==> config.mk <==
export PLATFORM = asap7
export DESIGN_NAME = fare_lookup_ctrl
export DESIGN_NICKNAME = d
export VERILOG_FILES = /design/src/rtl/fare_lookup_ctrl.sv
export SDC_FILE = /design/constraint.sdc
export NUM_CORES = 1
export LEC_CHECK = 0
export ABC_AREA = 1
export ABC_CLOCK_PERIOD_IN_PS = 960
export BUFFER_PORTS_ARGS = -buffer_cell BUFx2_ASAP7_75t_R
export CAP_MARGIN = 5
export CORE_ASPECT_RATIO = 0.75
export CORE_MARGIN = 0.5
export CORE_UTILIZATION = 50
export CORNER = TC
export CTS_CLUSTER_DIAMETER = 50
export DETAILED_ROUTE_END_ITERATION = 7
export PLACE_DENSITY = 0.83
export SYNTH_ARGS = -nofsm -noshare
export SYNTH_HDL_FRONTEND = slang
export SYNTH_SLANG_ARGS = --single-unit
==> constraint.sdc <==
# times in ps, capacitances in fF
create_clock -name clk -period 960 [get_ports clk]
set_clock_uncertainty 5 [all_clocks]
set_input_delay 96 -clock clk [delete_from_list [all_inputs] [get_ports clk]]
set_output_delay 96 -clock clk [all_outputs]
set_load 1 [all_outputs]
==> src/rtl/fare_lookup_ctrl.sv <==
// Round-robin sequencer for the shared fare-table RAM read port, serving two fare-query requesters.
// Define FARE_CACHE_EN to add a one-entry cache of the last valid query's price.
`timescale 1ns/1ps
module fare_lookup_ctrl #(
  parameter int RAM_LAT = 2,
  parameter int ADDR_W  = 19,
  parameter int PRICE_W = 12
) (
  input  logic               clk,
  input  logic               rst,
  input  logic               req0_valid,
  input  logic [1:0]         req0_sline,
  input  logic [4:0]         req0_spoint,
  input  logic [1:0]         req0_eline,
  input  logic [4:0]         req0_epoint,
  output logic               req0_ready,
  input  logic               req1_valid,
  input  logic [1:0]         req1_sline,
  input  logic [4:0]         req1_spoint,
  input  logic [1:0]         req1_eline,
  input  logic [4:0]         req1_epoint,
  output logic               req1_ready,
  output logic               resp0_valid,
  output logic               resp1_valid,
  output logic [PRICE_W-1:0] resp_price,
  output logic               resp_err,
  output logic               ram_en,
  output logic [ADDR_W-1:0]  ram_addr,
  input  logic [PRICE_W-1:0] ram_dout,
  output logic               busy
);

  typedef enum logic [1:0] {IDLE, ISSUE, WAIT, DONE} state_t;

  state_t      state;
  logic        rr;
  logic        req_id;
  logic        q_ok;
  logic [2:0]  cnt;
  logic        grant;
  logic        accept;
  logic        hit;
  logic [1:0]  sel_sline;
  logic [1:0]  sel_eline;
  logic [4:0]  sel_spoint;
  logic [4:0]  sel_epoint;
  logic [6:0]  sel_sidx;
  logic [6:0]  sel_eidx;
  logic        sel_ok;
  logic [13:0] sel_addr;

  function automatic logic [6:0] line_offset(input logic [1:0] line);
    case (line)
      2'd0:    return 7'd0;
      2'd1:    return 7'd27;
      2'd2:    return 7'd53;
      default: return 7'd82;
    endcase
  endfunction

  function automatic logic [4:0] line_last(input logic [1:0] line);
    case (line)
      2'd0:    return 5'd26;
      2'd1:    return 5'd25;
      2'd2:    return 5'd28;
      default: return 5'd17;
    endcase
  endfunction

  // rr only matters when both requesters compete; a lone requester always wins.
  always_comb begin
    grant = 1'b0;
    if (req0_valid && req1_valid)
      grant = rr;
    else if (req1_valid)
      grant = 1'b1;
  end

  assign req0_ready = !rst && (state == IDLE) && req0_valid && !grant;
  assign req1_ready = !rst && (state == IDLE) && req1_valid && grant;
  assign accept     = req0_ready || req1_ready;
  assign busy       = (state != IDLE);

  assign sel_sline  = grant ? req1_sline  : req0_sline;
  assign sel_spoint = grant ? req1_spoint : req0_spoint;
  assign sel_eline  = grant ? req1_eline  : req0_eline;
  assign sel_epoint = grant ? req1_epoint : req0_epoint;
  assign sel_sidx   = line_offset(sel_sline) + 7'(sel_spoint);
  assign sel_eidx   = line_offset(sel_eline) + 7'(sel_epoint);
  assign sel_ok     = (sel_spoint <= line_last(sel_sline)) &&
                      (sel_epoint <= line_last(sel_eline)) &&
                      (sel_sidx != sel_eidx);
  assign sel_addr   = 14'(sel_sidx) * 14'd100 + 14'(sel_eidx);

`ifdef FARE_CACHE_EN
  logic               cache_vld;
  logic [6:0]         cache_sidx;
  logic [6:0]         cache_eidx;
  logic [PRICE_W-1:0] cache_price;
  logic [6:0]         q_sidx;
  logic [6:0]         q_eidx;
  logic               q_hit;

  assign hit = cache_vld && sel_ok && (sel_sidx == cache_sidx) && (sel_eidx == cache_eidx);
`else
  assign hit = 1'b0;
`endif

  // Address and read strobe are registered at accept so the RAM sees them during ISSUE.
  always_ff @(posedge clk) begin
    if (rst) begin
      state       <= IDLE;
      rr          <= 1'b0;
      req_id      <= 1'b0;
      q_ok        <= 1'b0;
      cnt         <= '0;
      resp0_valid <= 1'b0;
      resp1_valid <= 1'b0;
      resp_price  <= '0;
      resp_err    <= 1'b0;
      ram_en      <= 1'b0;
      ram_addr    <= '0;
`ifdef FARE_CACHE_EN
      cache_vld   <= 1'b0;
      cache_sidx  <= '0;
      cache_eidx  <= '0;
      cache_price <= '0;
      q_sidx      <= '0;
      q_eidx      <= '0;
      q_hit       <= 1'b0;
`endif
    end else begin
      resp0_valid <= 1'b0;
      resp1_valid <= 1'b0;
      case (state)
        IDLE: begin
          if (accept) begin
            state  <= ISSUE;
            req_id <= grant;
            rr     <= ~grant;
            q_ok   <= sel_ok;
            ram_en <= sel_ok && !hit;
            if (sel_ok && !hit)
              ram_addr <= ADDR_W'(sel_addr);
`ifdef FARE_CACHE_EN
            q_sidx <= sel_sidx;
            q_eidx <= sel_eidx;
            q_hit  <= hit;
`endif
          end
        end
        ISSUE: begin
          ram_en <= 1'b0;
          if (!q_ok) begin
            resp_price  <= '0;
            resp_err    <= 1'b1;
            resp0_valid <= !req_id;
            resp1_valid <= req_id;
            state       <= DONE;
          end
`ifdef FARE_CACHE_EN
          else if (q_hit) begin
            resp_price  <= cache_price;
            resp_err    <= 1'b0;
            resp0_valid <= !req_id;
            resp1_valid <= req_id;
            state       <= DONE;
          end
`endif
          else begin
            cnt   <= 3'(RAM_LAT - 1);
            state <= WAIT;
          end
        end
        WAIT: begin
          if (cnt == 3'd0) begin
            resp_price  <= ram_dout;
            resp_err    <= 1'b0;
            resp0_valid <= !req_id;
            resp1_valid <= req_id;
            state       <= DONE;
`ifdef FARE_CACHE_EN
            cache_vld   <= 1'b1;
            cache_sidx  <= q_sidx;
            cache_eidx  <= q_eidx;
            cache_price <= ram_dout;
`endif
          end else begin
            cnt <= cnt - 3'd1;
          end
        end
        DONE:    state <= IDLE;
        default: state <= IDLE;
      endcase
    end
  end

endmodule

==> results of run 1 <==
-- critical path, delay by kind of cell, from the launching register on --
family / cells / cell delay, ps
AOI/OAI and AO/OA: 3 / 58
adders and majority gates: 4 / 172
buffers and inverters: 7 / 173
xor gates and xnor gates: 2 / 73
DFF: 1 / 70
and+or+nand+nor: 6 / 233
-- metal layers --
layer  share of wire, %  up-vias  wire length (um)
M7                    0        -                 0
M6                    0        0                 0
M5                  2.6        0                28
M4                  8.2       49                90
M3                   50      234               544
M2                   39     2369               432
M1                    -     1819                 -
-- registers in the layout, indices dropped and copies added (netlist names) --
signal,cells
cnt,3
q_ok,1
ram_addr,14
ram_en,1
req_id,1
resp0_valid,1
resp1_valid,1
resp_err,1
resp_price,12
rr,1
state,2
-- kinds of logic after synthesis --
family / Yosys count / synth area share (%)
xor gates and xnor gates: 37 / 9.63
other: 1 / 0.0707
buffers and inverters: 121 / 10.7
adders and majority gates: 11 / 3.39
AOI/OAI and AO/OA: 148 / 26.9
DFF: 38 / 17.9
and+or+nand+nor: 176 / 31.4
-- power groups by stage --
| stage | sequential (W) | combinational (W) | clock [W] |
|---|---|---|---|
| floorplan | 0.0000715 | 0.000232 | 0 |
| global placement | 0.0000721 | 0.000254 | 0 |
| detailed placement | 0.0000723 | 0.000257 | 0 |
| CTS | 0.0000702 | 0.000258 | 0.0000307 |
| global route | 0.0000707 | 0.000269 | 0.0000323 |
| finish | 0.0000702 | 0.000257 | 0.0000305 |
-- area by class of cell --
| cell class | instances | area, um2 |
|---|---|---|
| Multi-Input combinational cell | 372 | 44.1 |
| Sequential cell | 38 | 11.1 |
| Tap cell | 70 | 2.04 |
| Inverter | 102 | 4.62 |
| Timing Repair Buffer | 78 | 5.72 |
| Fill cell | 624 | 52.3 |
| Clock buffer | 8 | 0.860 |
| Tie cell | 5 | 0.219 |
-- through the flow --
step | utilization, % | cell area (um2) | hold WS (ps) | setup WS [ps]
floorplan | - | 62.1 | 46.4 | 167
global placement | 56.1 | 67.8 | 48.2 | 131
detailed placement | 56.1 | 67.8 | 49.0 | 113
CTS | 56.8 | 68.7 | 49.0 | 159
global route | 56.8 | 68.7 | 50.6 | 124
finish | 56.8 | 68.7 | 49.3 | 158
-- Yosys cell counts --
library cell / count / area (um2)
AND2x2: 15 / 1.31
AND3x1: 7 / 0.612
AO21x1: 26 / 2.27
AO221x1: 1 / 0.146
AO32x1: 15 / 1.75
AOI211x1: 1 / 0.175
AOI21x1: 46 / 5.37
AOI22x1: 1 / 0.146
BUFx12f: 2 / 0.525
BUFx2: 12 / 0.875
BUFx3: 1 / 0.0875
BUFx4f: 2 / 0.233
BUFx6f: 2 / 0.292
DFFHQNx1: 38 / 11.1
FAx1: 9 / 1.84
INVx1: 94 / 4.11
INVx2: 6 / 0.350
INVx3: 1 / 0.0729
INVx4: 1 / 0.0875
MAJx2: 2 / 0.262
NAND2x1: 48 / 4.20
NAND2x2: 22 / 3.21
NAND3x1: 30 / 4.81
NAND3x2: 2 / 0.583
NOR2x1: 48 / 4.20
NOR3x1: 2 / 0.321
OA211x2: 3 / 0.350
OA21x2: 4 / 0.408
OA22x2: 1 / 0.146
OAI21x1: 49 / 5.72
OAI22x1: 1 / 0.146
OR3x1: 1 / 0.0875
OR5x1: 1 / 0.117
TIELOx1: 1 / 0.0437
XNOR2x2: 10 / 1.60
XOR2x1: 2 / 0.350
XOR2x2: 25 / 4.01
-- path summary, 6_finish.rpt --
check | startpoint | endpoint | depth (start not counted)
max reg2reg | rr | ram_addr[12] | 22
min | ram_addr[5] | ram_addr[5] | 1
max | rr | ram_addr[12] | 22
min reg2reg | ram_addr[5] | ram_addr[5] | 1
==> out/qor.yml, run 1 <==
status: "complete, no violations"
worstHoldPathType: "reg2reg"
synth_seq_cells: 38
insertion_delay_ps: 56
diodes: 0
final_layout_size_suffix_gt1_share_pct: 29.5
ys_types: 37
power_w: 0.000357
pin_count: 82
required_ps: 998
worstPathMaxFanout: 20
dp_hpwl_um: 946
dr.pass1.iters: 2
antenna_left: 0
start_util_pct: 51.2
cts_max_level: 2
finalHoldViolCount: 0
m3_usage_pct: 19.3
cts_tree: "done"
viasPerCell: 6.64
cts.repair.resized: 0
yosysWarnings: 1
cts_sinks: 38
use_m4_pct: 2.40
final_max_slew_viol_count: 0
grt_usage_pct: 9.47
top_usage_layer: "M2"
layout_commonest_cell: "INVx1"
drt-total-wl_um: 1100
stdcell_count: 673
row_count: 35
total_leakage_power_nw: 50.8
power_frac_comb_pct: 71.8
area_delta_synth_final_pct: 11.0
fmax_mhz: 1250
relSlewSlack_pct: 54.3
setup_viol: 0
tightest_slew_ps: 146
die_w_um: 13.8
ir_worst_vdd_uv: 1840
finalWeightedCongestion: 0.548
internal_power_w: 0.000188
drc: 0
power_density_mw_per_mm2: 5210
die_area_um2: 147
core_um2: 121
syn_area_per_cell_um2: 0.116
ys_seq_area_share_pct: 17.9
grt_max_degree: 28
root_buffer: "BUFx4"
grtUsagem2_pct: 22.3
routedWlPerCell_um: 1.63
finalCritPeriodShare_pct: 83.6
clockBufferDepth: 2
switching_share_pct: 47.5
endpoint_kind: "register"
placed_cells: 665
rrSetupSlack_ps: 158
period_minus_slack_ps: 802
tns_ps: 0
crit_path_frequent_cell: "INVx1"
cts_setup_buffers: 0
cp-start-kind: "register"
grt_overflow: 0
postSynthCellCount: 532
layout_common_cells: "INVx1, BUFx2, OAI21x1, NAND2x1, NOR2x1"
numPortBuffers: 76
p_switching_w: 0.000170
grt_pass1_vias: 4417
clk_pin_slew_ps: 23
cp_slowest_stage_delay_ps: 80
synth_area_um2: 61.9
die_y_um: 10.6
vias: 4471
final_nets: 655
grt_pass1_wl_um: 1880
numCtsBuffers: 5
rsz0062_at_grt: "false"
criticalPathCategory: "reg2reg"
p_clk_share_pct: 8.5
hold_buffers: 0
crit_chain: "NAND2x2, NAND2x2, INVx4, OAI21x1, INVx1, FAx1, BUFx3, INVx1, XOR2x2, OAI21x1, NAND3x1, INVx1, FAx1, INVx1, FAx1, INVx1, FAx1, NOR2x1, NAND2x1, NOR2x1, XOR2x1, AOI21x1"
p_seq_share_pct: 19.6
dr.first_iter.drc_count: 60
critPathSlowestCell: "NAND2x2"
critical_path_arrival_ps: 840
max_cap_viol_count: 0
(Power assumes the default switching activity.)
==> run 2: changes to the inputs <==
--- a/config.mk
+++ b/config.mk
@@ -5,8 +5,8 @@
 export SDC_FILE = /design/constraint.sdc
 export NUM_CORES = 1
 export LEC_CHECK = 0
-export ABC_AREA = 1
-export ABC_CLOCK_PERIOD_IN_PS = 960
+export ABC_AREA = 0
+export ABC_CLOCK_PERIOD_IN_PS = 710
 export BUFFER_PORTS_ARGS = -buffer_cell BUFx2_ASAP7_75t_R
 export CAP_MARGIN = 5
 export CORE_ASPECT_RATIO = 0.75
@@ -15,7 +15,7 @@
 export CORNER = TC
 export CTS_CLUSTER_DIAMETER = 50
 export DETAILED_ROUTE_END_ITERATION = 7
-export PLACE_DENSITY = 0.83
+export PLACE_DENSITY = 0.86
 export SYNTH_ARGS = -nofsm -noshare
 export SYNTH_HDL_FRONTEND = slang
 export SYNTH_SLANG_ARGS = --single-unit
==> constraint.sdc (replaced) <==
# times in ps, capacitances in fF
create_clock -name clk -period 710 [get_ports clk]
set_clock_uncertainty 5 [all_clocks]
set_input_delay 71 -clock clk [delete_from_list [all_inputs] [get_ports clk]]
set_output_delay 71 -clock clk [all_outputs]
set_load 1 [all_outputs]
==> run 2 against run 1 <==
The run now ends with setup timing unresolved. Via count is 2.9% higher. Setup slack worse by 220 ps. Hold slack worse by 21 ps. Non-clock buffer count is 81 higher. Core utilization is 9.1 points higher. Design area is 2.0% lower. Critical path depth is 2 higher. Highest routed layer unchanged.
==> out/qor.yml, run 2 <==
area_delta_synth_final_pct: 26.7
crit_chain: "NAND2x2, BUFx3, AND3x1, NOR2x1, INVx1, FAx1, INVx1, AO211x2, AND4x1, XNOR2x2, BUFx3, NOR2x1, XNOR2x2, FAx1, INVx1, FAx1, INVx1, FAx1, INVx1, XNOR2x2, XNOR2x1, OR5x1, OR3x1, AOI221x1"
top_regs: "ram_addr x14, resp_price x12, cnt x3"
clockBufferDepth: 2  # unchanged
start_util_pct: 52.0  # +0.84 points
syn_area_per_cell_um2: 0.118  # +1.1%
layout_commonest_cell: "BUFx2"
worstHoldPathType: "in2reg"
critical_path_arrival_ps: 805  # -35 ps
ys.flop_type: "DFFHQNx1"
antenna_left: 0  # unchanged
post-synth-top-count-cell: "INVx1"
die_area_um2: 128  # -13%
grt_pass1_vias: 4337  # -1.8%
total_leakage_power_nw: 57.8  # +14%
crit_family: "simple AND/OR/NAND/NOR gates"
max_cap_viol_count: 0  # unchanged
synth_area_leaders: "DFFHQNx1, XNOR2x2, INVx1"
cp-start-kind: "register"
largest_reg_flops: 14  # unchanged
critPathSlowestCell: "DFFHQNx1"
row_count: 32  # -8.6%
finalHoldViolCount: 0  # unchanged
core_um2: 102  # -16%
multiInputGateArea_um2: 36.8  # -17%
ys_seq_area_share_pct: 20.9  # +2.9 points
async_reset_ff_share_pct: 0  # unchanged
placed_cells: 641  # -3.6%
die_y_um: 9.93  # -6.6%
numCtsBuffers: 5  # unchanged
required_ps: 747  # -251 ps
worstPathMaxFanout: 5  # -75%
die_w_um: 12.9  # -6.8%
yosys.area.top_type_share_pct: 20.9  # +2.9 points
yosys-top-cells-count: "INVx1, DFFHQNx1, AND3x1, AO21x1, XNOR2x2"
final_layout_size_suffix_gt1_share_pct: 49.5  # +20 points
finalWeightedCongestion: 0.586  # +6.9%
grt_max_degree: 24  # -14%
pin_count: 82  # unchanged
cp_slowest_stage_delay_ps: 69  # -11 ps
vias: 4600  # +2.9%
cp_num_buf_inv: 7  # unchanged
tns_ps: -234  # -234 ps
grt_overflow: 0  # unchanged
finalCritPeriodShare_pct: 108  # +25 points
insertion_delay_ps: 56  # about the same
clk_pin_slew_ps: 22  # about the same
synth_seq_cells: 38  # unchanged
fillers: 496  # -21%
numPortBuffers: 76  # unchanged
cts_sinks: 38  # unchanged
diodes: 0  # unchanged
grt_pass1_wl_um: 1830  # -2.7%
ys_types: 44  # +19%
cts_tree: "done"
grt_usage_pct: 10.7  # +1.2 points
dr.first_iter.drc_count: 114  # +90%
stdcell_count: 660  # -1.9%
final_max_slew_viol_count: 0  # unchanged
failed_checks: "setup timing"
tightest_slew_ps: 142  # -4.53 ps
hold_buffers: 0  # unchanged
postSynthCellCount: 452  # -15%
crit_path_frequent_cell: "INVx1"
dp_slack_ps: -97.1  # -210 ps
relSlewSlack_pct: 55.7  # +1.4 points
ir_worst_vdd_uv: 2490  # +36%
fmax_mhz: 1300  # +4.4%
drt-total-wl_um: 1130  # +2.9%
drc: 0  # unchanged
layout_common_cells: "BUFx2, BUFx3, INVx1, DFFHQNx1, AND3x1"
cts_max_level: 2  # unchanged
synth_area_um2: 53.1  # -14%
yosysWarnings: 1  # unchanged
whs_ps: 28.0  # -21.3 ps
regArea_um2: 11.1  # unchanged
yosysTopAreaCell: "DFFHQNx1"
rsz0062_at_grt: "true"
root_buffer: "BUFx4"
top_register: "ram_addr"
finalWorstSetupSlack_ps: -58.4  # -216 ps
viasPerCell: 6.97  # +4.9%
dr.pass1.iters: 4  # +2
setup_viol: 7  # +7
endpoint_kind: "register"
dp_hpwl_um: 934  # -1.3%
period_minus_slack_ps: 768  # -33.8 ps
routedWlPerCell_um: 1.71  # +4.9%
criticalPathCategory: "reg2reg"
status: "finished with violations"
power_density_mw_per_mm2: 7330  # +41%
final_nets: 648  # -1.1%
[run 2: worst register-to-register path: stages, from the launching register on]
cell,delay (ps)
DFFHQNx1,69
NAND2x2,30
BUFx3,24
AND3x1,31
NOR2x1,18
INVx1,20
FAx1,35
INVx1,23
AO211x2,28
AND4x1,30
XNOR2x2,39
BUFx3,20
NOR2x1,11
XNOR2x2,38
FAx1,47
INVx1,21
FAx1,27
INVx1,20
FAx1,25
INVx1,21
XNOR2x2,40
XNOR2x1,23
OR5x1,49
OR3x1,41
AOI221x1,18
[run 2: repair_timing]
| item | CTS | global route |
|---|---|---|
| gates cloned | 0 | 0 |
| setup buffers | 6 | 6 |
| resized for setup | 6 | 3 |
| endpoints found under the setup margin | 8 | 14 |
| pin swaps | 14 | 6 |
[run 2: path summary, 6_finish.rpt]
check	startpoint	endpoint	slack [ps]	cells after the start
worst min-delay path	ram_dout[10]	resp_price[10]	28	2
worst max-delay path	rr	ram_addr[13]	-58	24
worst min register to register	req_id	resp0_valid	56	1
worst max register to register	rr	ram_addr[13]	-58	24
[run 2: cell type report]
cell class	instances	share of cell area [%]
clock buffer	8	1.34
inverter	70	4.61
multi-input combinational	316	54.6
sequential	38	16.5
tap	64	2.77
tie	5	0.325
timing repair buffer	159	19.8
[run 2: metrics by stage]
stage	total power [W]	utilization [%]	cell area, um2
3_3_place_gp	0.000427	63.6	65.0
5_1_grt	0.000510	65.9	67.3
3_5_place_dp	0.000434	63.6	65.0
2_1_floorplan	0.000348	-	53.6
6_report	0.000493	65.9	67.3
4_1_cts	0.000481	65.2	66.6
[run 2: power breakdown]
| part | internal [W] | total, W | switching, W |
|---|---|---|---|
| registers | 0.0000836 | 0.0000902 | 0.00000656 |
| logic | 0.000202 | 0.000360 | 0.000158 |
| clock network | 0.0000226 | 0.0000430 | 0.0000205 |
[run 2: kinds of logic after synthesis]
kind of cell / count (synthesis) / synth area share (%)
other cells: 1 / 0.0823
xor+xnor: 39 / 11.9
compound gates: 129 / 29.4
fa+ha+maj: 12 / 4.22
simple gates: 136 / 23.4
flops: 38 / 20.9
buf+inv: 97 / 10.1
[run 2: routing by layer]
metal / track usage (%) / vias to the layer above / wire [um]
M7: 0 / - / 0
M6: 0 / 0 / 0
M5: 2.12 / 0 / 33
M4: 2.87 / 64 / 112
M3: 21.2 / 315 / 559
M2: 25.5 / 2409 / 421
M1: - / 1812 / -
